[src/rtl/motor_pkg.sv]
// Shared definitions for the remote-command motor controller: command codes,
// H-bridge drive patterns, FSM state encoding and command decode helpers.
package motor_pkg;

    localparam logic [2:0] CMD_STOP  = 3'd0;
    localparam logic [2:0] CMD_FWD   = 3'd1;
    localparam logic [2:0] CMD_BWD   = 3'd2;
    localparam logic [2:0] CMD_LEFT  = 3'd3;
    localparam logic [2:0] CMD_RIGHT = 3'd4;

    // {L_IN1, L_IN2, R_IN1, R_IN2}
    localparam logic [3:0] PAT_STOP  = 4'b0000;
    localparam logic [3:0] PAT_FWD   = 4'b1010;
    localparam logic [3:0] PAT_BWD   = 4'b0101;
    localparam logic [3:0] PAT_LEFT  = 4'b0110;
    localparam logic [3:0] PAT_RIGHT = 4'b1001;

    typedef enum logic [1:0] {
        RUN       = 2'd0,
        RAMP_DOWN = 2'd1,
        DEAD      = 2'd2
    } state_t;

    // Codes 5..7 are not commands and must leave the controller untouched.
    function automatic logic cmd_known(input logic [2:0] c);
        return (c <= CMD_RIGHT);
    endfunction

    function automatic logic [3:0] cmd_pattern(input logic [2:0] c);
        case (c)
            CMD_FWD:   return PAT_FWD;
            CMD_BWD:   return PAT_BWD;
            CMD_LEFT:  return PAT_LEFT;
            CMD_RIGHT: return PAT_RIGHT;
            default:   return PAT_STOP;
        endcase
    endfunction

endpackage

[src/rtl/motor_cmd_ctrl_pwm_gen.sv]
// PWM generator: counter running 0 .. 2^PWM_W-2 (period 2^PWM_W-1) compared
// against duty, so duty 0 is constant low and duty 2^PWM_W-1 constant high.
module pwm_gen #(
    parameter int PWM_W = 8
) (
    input  logic             clk,
    input  logic             rst_n,
    input  logic [PWM_W-1:0] duty,
    output logic             pwm
);

    localparam logic [PWM_W-1:0] CNT_MAX = {{(PWM_W-1){1'b1}}, 1'b0};

    logic [PWM_W-1:0] cnt;

    // Free-running period counter, wrapping one short of all-ones.
    always_ff @(posedge clk or negedge rst_n) begin
        if (!rst_n)
            cnt <= '0;
        else if (cnt == CNT_MAX)
            cnt <= '0;
        else
            cnt <= cnt + 1'b1;
    end

    assign pwm = (cnt < duty);

endmodule

[src/rtl/motor_cmd_ctrl.sv]
// Remote-command motor controller: decodes 3-bit commands into H-bridge
// patterns, ramps the PWM duty, and inserts a ramp-down plus dead time before
// any direction change. Optional command watchdog: define CMD_WATCHDOG_EN.
module motor_cmd_ctrl
    import motor_pkg::*;
#(
    parameter int PWM_W     = 8,
    parameter int RAMP_DIV  = 50000,
    parameter int RAMP_STEP = 4,
    parameter int DEAD_CYC  = 1000,
    parameter int WDOG_CYC  = 25_000_000
) (
    input  logic             clk,
    input  logic             rst_n,
    input  logic [2:0]       cmd,
    input  logic             cmd_valid,
    input  logic [PWM_W-1:0] speed,
    output logic [3:0]       motor,
    output logic [1:0]       pwm,
    output logic             busy,
    output logic             wdog_trip
);

    localparam int DIV_W  = (RAMP_DIV > 1) ? $clog2(RAMP_DIV) : 1;
    localparam int DEAD_W = (DEAD_CYC > 1) ? $clog2(DEAD_CYC) : 1;
    localparam logic [PWM_W:0] STEP_X = (PWM_W+1)'(RAMP_STEP);

    state_t            state;
    logic [3:0]        pending;
    logic [3:0]        active;
    logic [3:0]        pend_nxt;
    logic [PWM_W-1:0]  duty;
    logic [PWM_W-1:0]  target;
    logic [DIV_W-1:0]  div_cnt;
    logic [DEAD_W-1:0] dead_cnt;
    logic              tick;
    logic              cmd_ok;
    logic              wdog_fire;
    logic              pwm_bit;

    // One step toward tgt, landing exactly on tgt when closer than a step.
    function automatic logic [PWM_W-1:0] ramp_toward(input logic [PWM_W-1:0] cur,
                                                     input logic [PWM_W-1:0] tgt);
        logic [PWM_W:0] diff;
        if (cur < tgt) begin
            diff = {1'b0, tgt} - {1'b0, cur};
            return (diff > STEP_X) ? cur + STEP_X[PWM_W-1:0] : tgt;
        end else if (cur > tgt) begin
            diff = {1'b0, cur} - {1'b0, tgt};
            return (diff > STEP_X) ? cur - STEP_X[PWM_W-1:0] : tgt;
        end
        return cur;
    endfunction

    assign cmd_ok = cmd_valid && cmd_known(cmd);
    // A command arriving this cycle already counts, so it wins over the
    // stored value at a DEAD exit or a direct load.
    assign pend_nxt = cmd_ok ? cmd_pattern(cmd) : (wdog_fire ? PAT_STOP : pending);

`ifdef CMD_WATCHDOG_EN
    localparam int WD_W = $clog2(WDOG_CYC + 1);
    logic [WD_W-1:0] wdog_cnt;
    logic            wdog_hit;

    assign wdog_hit  = (wdog_cnt == WD_W'(WDOG_CYC - 1));
    assign wdog_fire = !cmd_ok && wdog_hit;

    // Silence counter: any valid command restarts it; expiry requests a stop.
    always_ff @(posedge clk or negedge rst_n) begin
        if (!rst_n) begin
            wdog_cnt  <= '0;
            wdog_trip <= 1'b0;
        end else if (cmd_ok) begin
            wdog_cnt  <= '0;
            wdog_trip <= 1'b0;
        end else if (wdog_hit) begin
            wdog_cnt  <= '0;
            wdog_trip <= 1'b1;
        end else begin
            wdog_cnt  <= wdog_cnt + 1'b1;
            wdog_trip <= 1'b0;
        end
    end
`else
    assign wdog_fire = 1'b0;
    assign wdog_trip = 1'b0;
`endif

    // Pending pattern register: last valid command (or watchdog stop).
    always_ff @(posedge clk or negedge rst_n) begin
        if (!rst_n)
            pending <= PAT_STOP;
        else
            pending <= pend_nxt;
    end

    // Free-running ramp divider producing one tick every RAMP_DIV cycles.
    always_ff @(posedge clk or negedge rst_n) begin
        if (!rst_n)
            div_cnt <= '0;
        else if (tick)
            div_cnt <= '0;
        else
            div_cnt <= div_cnt + 1'b1;
    end

    assign tick = (div_cnt == DIV_W'(RAMP_DIV - 1));

    // Target is the requested speed only while driving a non-stop pattern.
    always_comb begin
        target = '0;
        if (state == RUN && active != PAT_STOP)
            target = speed;
    end

    // Duty moves toward the target one step per ramp tick.
    always_ff @(posedge clk or negedge rst_n) begin
        if (!rst_n)
            duty <= '0;
        else if (tick)
            duty <= ramp_toward(duty, target);
    end

    // Direction FSM: direct load from standstill, otherwise ramp down then dead time.
    always_ff @(posedge clk or negedge rst_n) begin
        if (!rst_n) begin
            state    <= RUN;
            active   <= PAT_STOP;
            motor    <= PAT_STOP;
            dead_cnt <= '0;
        end else begin
            case (state)
                RUN: begin
                    if (pend_nxt != active) begin
                        if (active == PAT_STOP && duty == '0) begin
                            active <= pend_nxt;
                            motor  <= pend_nxt;
                        end else begin
                            state <= RAMP_DOWN;
                        end
                    end
                end
                RAMP_DOWN: begin
                    if (duty == '0) begin
                        state    <= DEAD;
                        motor    <= PAT_STOP;
                        dead_cnt <= '0;
                    end
                end
                DEAD: begin
                    if (dead_cnt == DEAD_W'(DEAD_CYC - 1)) begin
                        state  <= RUN;
                        active <= pend_nxt;
                        motor  <= pend_nxt;
                    end else begin
                        dead_cnt <= dead_cnt + 1'b1;
                    end
                end
                default: state <= RUN;
            endcase
        end
    end

    assign busy = (state != RUN) || (duty != target);

    pwm_gen #(
        .PWM_W (PWM_W)
    ) u_pwm_gen (
        .clk   (clk),
        .rst_n (rst_n),
        .duty  (duty),
        .pwm   (pwm_bit)
    );

    assign pwm = {2{pwm_bit}};

endmodule

[config.mk]
export PLATFORM = asap7
export DESIGN_NAME = motor_cmd_ctrl
export DESIGN_NICKNAME = d
export VERILOG_FILES = /design/src/rtl/motor_pkg.sv /design/src/rtl/motor_cmd_ctrl_pwm_gen.sv /design/src/rtl/motor_cmd_ctrl.sv
export SDC_FILE = /design/constraint.sdc
export NUM_CORES = 1
export LEC_CHECK = 0
export BUFFER_PORTS_ARGS = -buffer_cell BUFx2_ASAP7_75t_R
export CELL_PAD_IN_SITES_DETAIL_PLACEMENT = 0
export CELL_PAD_IN_SITES_GLOBAL_PLACEMENT = 1
export CORE_MARGIN = 1
export CORE_UTILIZATION = 51
export CORNER = BC
export DETAILED_ROUTE_END_ITERATION = 8
export GPL_TIMING_DRIVEN = 0
export PLACE_DENSITY = 0.87
export SYNTH_ARGS = -nofsm -noshare
export SYNTH_HDL_FRONTEND = slang
export SYNTH_SLANG_ARGS = --single-unit
[constraint.sdc]
# times in ps, capacitances in fF
create_clock -name clk -period 419 [get_ports clk]
set_input_delay 104.75 -clock clk [delete_from_list [all_inputs] [get_ports clk]]
set_output_delay 104.75 -clock clk [all_outputs]
set_load 1 [all_outputs]
=== Word level (Yosys, flattened, before mapping) ===
Index checks and enable logic that the tools add are counted.
Widths: inputs -> output; s select.

* Register bits: 56
* Bits in latches: 0
* Memory bits (writable): 0
* ROM bits: 0
* Bits of input ports: 14
* Output and inout port bits: 8
* Word-level logic and storage cells: 81
* Memories kept: 0

* $add $sub $neg: 7
* Multiply operators: 0
* Divide/modulo/power cells: 0
* Order comparisons: 6
* Eq/ne operators: 17
* Shift-type cells: 0
* Mux-type cells: 26
* Bitwise logic cells: 0
* Reductions and logical operators: 17

{| class="wikitable"
|+ Operator list
! cell !! number
|-
| $mux 8 || 6
|-
| $mux 10 || 2
|-
| $mux 4 || 5
|-
| $pmux 10 s2 || 1
|-
| $gt 9x3->1 const B || 2
|-
| $sub 8x8->9 || 2
|-
| $add 16x1->16 const B || 1
|-
| $eq 16x16->1 const B || 1
|-
| $lt 8x8->1 || 2
|-
| $mux 16 || 1
|-
| $pmux 4 s4 || 1
|-
| $pmux 4 s3 || 1
|-
| $add 10x1->10 const B || 1
|-
| $eq 10x10->1 const B || 1
|-
| $add 8x1->8 const B || 1
|-
| $add 8x3->8 const B || 1
|-
| $eq 8x8->1 const B || 1
|-
| $gt 8x8->1 || 1
|-
| $logic_not 8->1 || 1
|-
| $mux 2 || 4
|-
| $ne 2x2->1 const B || 4
|-
| $ne 8x8->1 || 1
|-
| $pmux 4 s2 || 1
|-
| $reduce_and 4->1 || 2
|-
| other kinds (21) || 29
|}

=== Logic depth before layout (Yosys ltp) ===
Gate-level depths: netlist of run 1.

* Word-level depth: 8
* Gate-level depth with buffers: 12
* Mapped depth without buffers: 9

=== Cells and area by module ===
Synthesis of run 1 repeated with hierarchy kept, for this count alone.

* Cells, all modules: 469
* Area, all modules: 64.750 um2

{| class="wikitable"
|+ By module, submodules not included
! module !! times used !! cells an instance !! area each (um2) !! seq. area each (um2)
|-
| motor_cmd_ctrl || 1 || 419 || 57.154 || 18.196
|-
| pwm_gen || 1 || 50 || 7.596 || 3.033
|}

=== Worst setup path before layout of run 1 ===
OpenSTA, ideal clock, no wires.

* Kind: input-to-output
* From: input speed[4]
* To: output busy
* Arrival time: 270.5 ps
* Required time: 314.2 ps
* Setup slack: 43.8 ps
* Stages on the path: 8
* Path buffers: 1
* Cells stage by stage: BUFx2 XOR2x2 AO32x1 AO32x1 AND2x2 AND3x1 NAND3x1 OR2x2

* Cells in the longest elaborated chain, start to end: 3

{| class="wikitable"
|+ RTL lines
! element !! line !! text
|-
| start: declaration || motor_cmd_ctrl.sv:17 || <nowiki>input logic [PWM_W-1:0] speed,</nowiki>
|-
| $mux 8 || motor_cmd_ctrl.sv:112 || <nowiki>if (state == RUN && active != PAT_STOP)</nowiki>
|-
| $ne 8x8->1 || motor_cmd_ctrl.sv:164 || <nowiki>assign busy = (state != RUN) || (duty != target);</nowiki>
|-
| $logic_or 1x1->1 || motor_cmd_ctrl.sv:164 ||
|-
| end: declaration || motor_cmd_ctrl.sv:20 || <nowiki>output logic busy,</nowiki>
|}

Every way passes these cells.

=== Worst setup path in the final report of run 1 ===
* From: register active[2]
* To: output busy

* Cells in the longest elaborated chain, start to end: 5

{| class="wikitable"
|+ RTL lines
! element !! line !! text
|-
| start: declaration || motor_cmd_ctrl.sv:30 || <nowiki>logic [3:0] active;</nowiki>
|-
| start signal: assignment || motor_cmd_ctrl.sv:136 || <nowiki>active <= pend_nxt;</nowiki>
|-
| start signal: assignment || motor_cmd_ctrl.sv:153 || <nowiki>active <= pend_nxt;</nowiki>
|-
| $reduce_bool 4->1 || motor_cmd_ctrl.sv:112 ||
|-
| $logic_and 1x1->1 || motor_cmd_ctrl.sv:112 ||
|-
| $mux 8 || motor_cmd_ctrl.sv:112 ||
|-
| $ne 8x8->1 || motor_cmd_ctrl.sv:164 ||
|-
| $logic_or 1x1->1 || motor_cmd_ctrl.sv:164 ||
|}

Every way passes these cells.

==> run summary, run 1 <==
Total of max-cap violations: 0
M4 wire len: 122 um
DIE HEIGHT: 13.37 um
Count of final hold-check violations: 0
Period utilization: 98.30%
Top-area cell type share of the netlist area: 32.21%
Crit Path Max Fanout: 10
Slew Limit Fails: 0
Final instance area: 73.29 sq um
Detailed-route via count: 4707
FF-to-FF Start: duty[4]
CP Data Arrival Time: 307 ps
Finished Core Util: 58.39%
Lkg Pwr: 43.55 nW
Fmax: 2428 MHz
Mapped Area: 65.92 sq um
Flop2flop setup slack: 72 ps
Int Pwr: 0.2027 mW
Clock buffer count from CTS: 5
DRC viols: 0
Worst r2r path cells: 10
Final Non-Filler Cells: 638
CP required: 314 ps
CTS Sinks: 56
Outcome: complete, no violations
Total gr overflow: 0
Post-Place Cells: 628
Die area: 178.7 sq um
Average wire per standard cell: 1.987 um
Async SR Flop Fraction: 100.0%
Die Width: 13.37 um
ANT cells: 0
CTS tree: done
Initial Util: 52.51%
Mean area per synthesized cell: 0.1397 sq um
Comb power frac: 12.7%
WHS Path Cells: 0
Post-Route Setup TNS: 0 ps
Largest net degree at the start of global routing: 57
Final critical-path required period: 411.9 ps
Setup violators final: 0
Final WS setup: 7.134 ps
Routed WL: 1.268 mm
Std cell rows: 41
Gpl congestion: 0.5781
Setup CP Type: reg -> out
Port Buffers: 19
Power Density: 3963 nW/um^2
Yosys cell types: 44
Number of global-route vias before repair: 4194
Least-Margin Pin Slew: 184.2 ps
Placement Setup Slack: 14.83 ps
Worst Hold Class: reg -> reg
Share of cells above drive strength 1: 35.07%
Core footprint: 125.5 sq um
Startpoint types: flop
Worst setup EP type: primary output
Synth warnings: 1
Hold path startpoint: div_cnt[0]
Seq pwr share: 47.6%
Total power draw: 0.2905 mW
DP HPWL: 965.4 um
Layout Skew: 3.433 ps
Reg clk slew, reported paths: 23 ps
Switch Pwr: 0.08768 mW
Worst-Skew Late Latency: 46 ps
First-pass GRT wire length: 2.045 mm
Most used DFF post-synth: DFFASRHQNx1
Flop and latch count out of synthesis: 56
RSZ-0062 raised after global routing: yes
Worst hold slack: 42.56 ps
Io pins: 22
Biggest area consumer among synthesized cells: DFFASRHQNx1
Iter 0 DRT Violations: 131
Via density: 7.378
Clk buf depth: 2
CP startpoint: active[2]
H-tree level count: 2
Placed Area: 72.10 sq um
Synthesized instance count: 472
Pre-antenna DRT Iters: 4
M2 wire length: 502 um
Area contributors post-synth: DFFASRHQNx1 (32%), XNOR2x2 (5.8%), NOR2x1 (4.2%), OAI21x1 (4.1%), XOR2x2 (3.9%)
Tot GR Track Use: 8.859%
Nets@finish: 569
Sw Ratio: 30.19%
WL M3: 618 um
Max-slew headroom: 42.44%
Clock root cell: BUFx4
Layout area overhead: 11.19%
Max IR drop VDD: 0.001539 V
Commonest cells after routing, fill and taps aside: DFFASRHQNx1 (56), TIEHIx1 (56), INVx1 (38)
WHS Endpoint: div_cnt[0]
FF-to-FF End: dead_cnt[9]
Post-DRT Antenna Nets: 0
Clk network pwr share: 39.7%
Sequential element share of the synthesized area: 32.21%
cells by family (layout without fill, tap and decap cells):
family / Yosys count / in the layout / share of synthesized area (%)
buffers and inverters: 63 / 92 / 6.127
and+or+nand+nor: 180 / 180 / 27.03
DFF: 56 / 56 / 32.21
other: 2 / 57 / 0.1327
AOI/OAI and AO/OA: 119 / 119 / 22.38
xor gates and xnor gates: 40 / 40 / 9.732
adders and majority gates: 12 / 12 / 2.389
power by group through the flow:
| stage | Clock (mW) | Sequential, mW | Combinational (mW) |
|---|---|---|---|
| 6_report | 0.115 | 0.138 | 0.0368 |
| 3_5_place_dp | 0 | 0.143 | 0.0365 |
| 3_3_place_gp | 0 | 0.143 | 0.0361 |
| 4_1_cts | 0.119 | 0.138 | 0.0366 |
| 5_1_grt | 0.125 | 0.138 | 0.0388 |
| 2_1_floorplan | 0 | 0.142 | 0.0249 |
Yosys cell counts (13+ instances only):
| cell type | instances |
|---|---|
| OR3x1 | 22 |
| BUFx2 | 17 |
| NAND2x1 | 26 |
| AND3x1 | 23 |
| INVx1 | 38 |
| OR2x2 | 13 |
| OAI21x1 | 23 |
| AND2x2 | 28 |
| OA21x2 | 17 |
| DFFASRHQNx1 | 56 |
| NOR2x1 | 32 |
| XOR2x2 | 16 |
| AO21x1 | 23 |
| XNOR2x2 | 24 |
state kept, by name, indices dropped and copies added, names as in the netlist:
name	count
state	2
active	4
dead_cnt	10
duty	8
motor	4
pending	4
div_cnt	16
u_pwm_gen.cnt	8
how the worst max path moves through the flow:
stage | to | slack, ps | depth (start not counted)
2_1_floorplan | busy | 44 | 8
3_3_place_gp | busy | 15 | 9
3_5_place_dp | busy | 15 | 9
4_1_cts | busy | 2 | 9
5_1_grt | busy | -1 | 11
6_report | busy | 7 | 11
layout make-up:
class / count / area, sq um
multi-input cells: 351 / 40.65
clock buffers: 7 / 0.8602
repair buffers: 21 / 1.560
plain buffers: 25 / 2.377
inverters: 38 / 1.662
well taps: 82 / 2.391
fillers: 694 / 52.24
clock inverters: 1 / 0.07290
tie cells: 57 / 2.493
flip-flops and latches: 56 / 21.23
per-layer routing:
layer / up-vias / share of wire (%) / GRT usage, %
M1: 1777 / - / -
M2: 2625 / 40 / 21.47
M3: 287 / 49 / 17.71
M4: 18 / 9.6 / 2.207
M5: 0 / 1.9 / 1.980
M6: 0 / 0 / 0
M7: - / 0 / 0
critical path: stages (launching register included):
cell and delay, ps:
DFFASRHQNx1 52, AND4x1 27, BUFx6f 18, BUFx12f 16, BUFx12f 15, OAI21x1 17
AOI22x1 19, AND2x2 21, AND3x1 21, NAND3x1 15, OR2x2 22, BUFx2 14
what timing repair did:
action,CTS,global route
endpoints found under the hold margin,0,0
hold buffers,0,0
resized for setup,1,2
pin swaps,0,2
setup buffers,0,2
setup endpoints to repair,1,3
No activity file was read; power rests on OpenSTA's default activity.
==> run 2: changes to the inputs <==
- PLACE_DENSITY: 0.87 -> not set
- PLACE_DENSITY_LB_ADDON: not set -> 0.1
- TNS_END_PERCENT: not set -> 1
==> run 2 against run 1 <==
  * Non-clock buffer count stayed put
  * Register-to-register slack improved by 10 ps
  * Largest cell class unchanged
  * Maximum frequency up 0.75%
  * Final area down 0.24%
  * Combinational power shrank 1%
==> run summary, run 2 (synthesized netlist as in run 1, its figures left out) <==
Outcome: complete, no violations
Routed WL: 1.249 mm
Buf+Inv Stages, Crit Path: 2
Total power draw: 0.2757 mW
Worst r2r path cells: 10
Commonest cells after routing, fill and taps aside: DFFASRHQNx1 (56), TIEHIx1 (56), INVx1 (37), BUFx2 (37), NOR2x1 (32)
M4 Usage GRT: 1.850%
H-tree level count: 2
Flop2flop setup slack: 82 ps
Gpl congestion: 0.5650
Core footprint: 125.5 sq um
Hold path startpoint: div_cnt[0]
Layout Skew: 4.084 ps
Startpoint types: flop
ANT cells: 0
Largest Register: div_cnt
Crit Path Max Fanout: 10
Grt peak-use layer: M2
WHS Path Cells: 0
CTS tree: done
FF-to-FF Start: duty[4]
DP HPWL: 972.4 um
Via density: 7.180
Crit-path leading delay family: simple AND/OR/NAND/NOR gates
Share of cells above drive strength 1: 35.07%
Average wire per standard cell: 1.958 um
Nets@finish: 569
CP required: 314 ps
Io pins: 22
Worst-Skew Late Latency: 46 ps
Top Registers: div_cnt x16, dead_cnt x10
Setup violators final: 0
Hold Buf Count CTS: 0
Initial Util: 52.51%
Clock buffer count from CTS: 5
GRT M3 Usage: 18.81%
WHS Endpoint: div_cnt[0]
Setup CP Type: reg -> out
Reg area: 21.23 sq um
Largest net degree at the start of global routing: 57
M2 Use GR: 19.91%
Max-slew headroom: 39.46%
Final critical-path required period: 408.8 ps
Die Width: 13.37 um
Multi-input logic area: 40.63 sq um
Placed Area: 72.10 sq um
Die area: 178.7 sq um
Tot GR Track Use: 8.723%
DIE HEIGHT: 13.37 um
Slew Limit Fails: 0
Clock root cell: BUFx4
CTS Sinks: 56
Pre-antenna DRT Iters: 4
Crit-path max cell delay: 54 ps
Count of final hold-check violations: 0
Iter 0 DRT Violations: 81
Crit path cell chain: NAND2x2 > BUFx3 > NOR2x2 > AO32x1 > AND2x2 > AND3x1 > NAND3x1 > OR2x2 > BUFx2
RSZ-0062 raised after global routing: no
Reg clk slew, reported paths: 23 ps
DRC viols: 0
Total gr overflow: 0
Worst setup EP type: primary output
Worst Hold Class: reg -> reg
Filler cells: 689
FF-to-FF End: dead_cnt[7]
Post-DRT Antenna Nets: 0
Least-Margin Pin Slew: 193.7 ps
Port Buffers: 19
First-pass GRT wire length: 2.029 mm
Worst hold slack: 43.31 ps
Number of global-route vias before repair: 4238
Total of max-cap violations: 0
Max IR drop VDD: 0.001892 V
Period utilization: 97.57%
Lkg Pwr: 43.39 nW
Clk buf depth: 2
Final WS setup: 10.18 ps
CP Data Arrival Time: 304 ps
Slowest CP cell: DFFASRHQNx1
Power Density: 3771 nW/um^2
Std cell rows: 41
Detailed-route via count: 4581
Layout area overhead: 10.93%
Fmax: 2446 MHz
Post-Route Setup TNS: 0 ps
Final instance area: 73.12 sq um
Largest register FFs: 16
Placement Setup Slack: 17.77 ps
[run 2: changes by cell type in the layout (fill, tap and decap cells not counted)]
| cell | previous run | this run |
|---|---|---|
| INVx1 | 38 | 37 |
| INVx2 | 0 | 1 |
| AO32x2 | 2 | 1 |
| AO32x1 | 8 | 9 |
| INVx5 | 0 | 1 |
| BUFx2 | 36 | 37 |
| BUFx8 | 2 | 0 |
[run 2: repair_timing]
item                       in CTS  in global routing
resized for setup               0                  3
setup endpoints to repair       0                  3
setup buffers                   0                  2
[run 2: routing by layer]
layer	share of wire [%]	vias to the layer above	routed length, um
M1	-	1777	-
M4	7.3	17	91
M2	38	2585	479
M5	1.5	0	19
M3	53	202	659
M6	0	0	0
M7	0	-	0
[run 2: area by class of cell]
type	instances	share of cell area, %
multi-input combinational	351	55.57
sequential	56	29.03
tie	57	3.410
tap	82	3.270
buffer	25	3.250
inverter	38	2.293
timing repair buffer	21	2.134
clock buffer	6	0.7976
clock inverter	2	0.2393
[run 2: power breakdown]
group,total [mW],leakage [nW],internal (mW),switching [mW]
clock network,0.101,0.554,0.0353,0.0657
logic,0.0364,36.7,0.0145,0.0219
registers,0.138,6.17,0.137,0.00167
total,0.276,43.4,0.186,0.0892
[run 2: metrics by stage]
step | util (%) | std cells
final | 58.25 | 638
after global placement | 57.43 | 628
after detailed placement | 57.43 | 628
after floorplan | - | 527
after global routing | 58.25 | 638
after CTS | 58.04 | 636
[run 2: worst max path at each step]
| stage | start | end | slack (ps) | cells past startpoint |
|---|---|---|---|---|
| 2_1_floorplan | speed[4] | busy | 44 | 8 |
| 3_3_place_gp | speed[4] | busy | 16 | 9 |
| 3_5_place_dp | speed[4] | busy | 18 | 9 |
| 4_1_cts | state[1] | busy | 3 | 9 |
| 5_1_grt | active[2] | busy | 0.3 | 11 |
| 6_report | state[1] | busy | 10 | 9 |
==> run 3: changes to the inputs <==
- SETUP_SLACK_MARGIN: not set -> 30.0
- SYNTH_HIERARCHICAL: not set -> 1
- SYNTH_MINIMUM_KEEP_SIZE: not set -> 0
==> run 3 against run 2 <==
  * Cell count grew 1.9%
  * Setup slack improved by 14 ps
  * Power decreased by 0.23%
  * Flip-flop and latch count did not move
  * Clock skew up 0.37 ps
  * Non-clock buffer count is 22 higher
  * Largest power group unchanged
==> run summary, run 3 <==
Post-Place Cells: 619
Io pins: 22
Nets@finish: 582
Total power draw: 0.2751 mW
Max-slew headroom: 37.42%
M2 wire length: 478 um
Max IR drop VDD: 0.002561 V
WHS Path Cells: 0
Die Width: 13.27 um
CTS tree: done
Outcome: complete, no violations
Biggest area consumer among synthesized cells: DFFASRHQNx1
Tot GR Track Use: 8.448%
H-tree level count: 2
CP startpoint: state[1]
Sequential element share of the synthesized area: 32.79%
Post-Route Setup TNS: 0 ps
Top-area cell type share of the netlist area: 32.79%
Area contributors post-synth: DFFASRHQNx1 (33%), XNOR2x2 (5.7%), XOR2x2 (5.2%), AND2x2 (4.3%), OR3x1 (3.8%)
Core footprint: 124.3 sq um
Fmax: 2535 MHz
Die area: 176.0 sq um
Std cell rows: 41
Via density: 6.977
Setup CP Type: reg -> reg
Initial Util: 52.08%
Placement Setup Slack: -41.73 ps
Flop2flop setup slack: 24 ps
Gpl congestion: 0.5589
Largest register FFs: 16
Clk buf depth: 2
Placed Area: 71.22 sq um
Layout area overhead: 14.70%
Mean area per synthesized cell: 0.1381 sq um
Yosys cell types: 47
Total of max-cap violations: 0
CP required: 452 ps
DRC viols: 0
CTS Sinks: 56
Clock buffer count from CTS: 5
Average wire per standard cell: 1.838 um
Largest Register: div_cnt
M4 wire len: 75 um
Power Density: 3704 nW/um^2
Most used DFF post-synth: DFFASRHQNx1
Least-Margin Pin Slew: 200.3 ps
Setup violators final: 0
Async SR Flop Fraction: 100.0%
Total gr overflow: 0
Commonest cells after routing, fill and taps aside: DFFASRHQNx1 (56), TIEHIx1 (56), INVx1 (39)
DIE HEIGHT: 13.27 um
Lkg Pwr: 49.21 nW
Final instance area: 74.27 sq um
Top Registers: div_cnt x16, dead_cnt x10
WL M3: 620 um
Layout Skew: 4.450 ps
Count of final hold-check violations: 0
Final critical-path required period: 394.5 ps
Number of global-route vias before repair: 4119
FF-to-FF Start: state[1]
Crit Path Max Fanout: 10
Iter 0 DRT Violations: 134
Worst-Skew Late Latency: 46 ps
Largest net degree at the start of global routing: 57
FF-to-FF End: duty[1]
Slew Limit Fails: 0
Synth warnings: 33
Port Buffers: 14
Share of cells above drive strength 1: 39.44%
Hold path startpoint: div_cnt[0]
Worst r2r path cells: 16
Post-synth top cells: DFFASRHQNx1 (56), INVx1 (41), AND2x2 (32)
CP Data Arrival Time: 427 ps
WHS Endpoint: div_cnt[0]
Detailed-route via count: 4535
Synthesized instance count: 469
Final WS setup: 24.50 ps
Startpoint types: flop
DP HPWL: 885.7 um
Worst hold slack: 38.65 ps
Mapped Area: 64.75 sq um
Cell with the most instances after synthesis: DFFASRHQNx1
ANT cells: 0
Worst Hold Class: reg -> reg
Pre-antenna DRT Iters: 4
Flop and latch count out of synthesis: 56
Finished Core Util: 59.73%
First-pass GRT wire length: 1.972 mm
RSZ-0062 raised after global routing: yes
Period utilization: 94.15%
Final Non-Filler Cells: 650
Clock root cell: BUFx4
Routed WL: 1.195 mm
Post-DRT Antenna Nets: 0
Reg clk slew, reported paths: 23 ps
Worst setup EP type: flop
## run 3: cell count changes in the layout (fill, tap and decap cells not counted), sizes merged, moves of 5 or more
cell	delta
AND2	+6
AND5	-5
AOI21	+10
BUF	+22
MAJ	-8
NAND3	-6
NOR2	-14
OA21	+5
OAI21	-9
OR3	+8
XOR2	+5
## run 3: layout make-up
type                    count  area (sq um)
flip-flops and latches     56         21.23
multi-input cells         337         38.86
repair buffers             37         3.149
clock inverters             2        0.1750
well taps                  82         2.391
fillers                   696         50.07
plain buffers              31         3.514
clock buffers               6        0.5832
tie cells                  57         2.493
inverters                  42         1.881
## run 3: power breakdown
part           switching [mW]  internal [mW]
clock                  0.0655         0.0353
combinational          0.0221         0.0148
sequential           0.000563          0.137
## run 3: logic make-up (layout without fill, tap and decap cells)
group | Yosys count | after routing | share of synthesized area [%]
AO/OA/AOI/OAI | 118 | 118 | 22.88
XOR/XNOR | 48 | 48 | 11.98
adder cells (fa/ha/maj) | 5 | 5 | 1.126
buffers and inverters | 73 | 118 | 7.296
flip-flops | 56 | 56 | 32.79
other | 3 | 57 | 0.2027
AND/OR/NAND/NOR | 166 | 166 | 23.73
## run 3: repair_timing
action,CTS,global route
setup buffers,17,6
resized for setup,4,1
endpoints found under the hold margin,0,0
pin swaps,8,8
endpoints found under the setup margin,9,9
hold buffers,0,0
## run 3: worst max-delay path by stage
stage                          to  slack [ps]
after floorplan           duty[1]         -13
after global placement    duty[1]         -40
after detailed placement  duty[1]         -42
after CTS                 duty[5]          31
after global routing      duty[5]          16
final                     duty[1]          24
## run 3: layer usage
metal / track usage (%) / share of wire, % / vias to the layer above
M2: 19.61 / 40 / 2562
M6: 0 / 0 / 0
M7: 0 / 0 / -
M1: - / - / 1747
M5: 1.772 / 1.8 / 0
M4: 1.934 / 6.3 / 23
M3: 17.75 / 52 / 203
## run 3: critical path, stage by stage, from the launching register on
cell	delay [ps]
DFFASRHQNx1	45
BUFx6f	16
NAND2x1	13
BUFx6f	18
NOR2x2	18
AND2x4	20
OA21x2	21
OA21x2	18
OA21x2	16
AO21x1	20
FAx1	38
OR2x2	21
OR5x1	34
AND2x4	21
OR3x2	30
NAND2x1	12
AND2x4	14
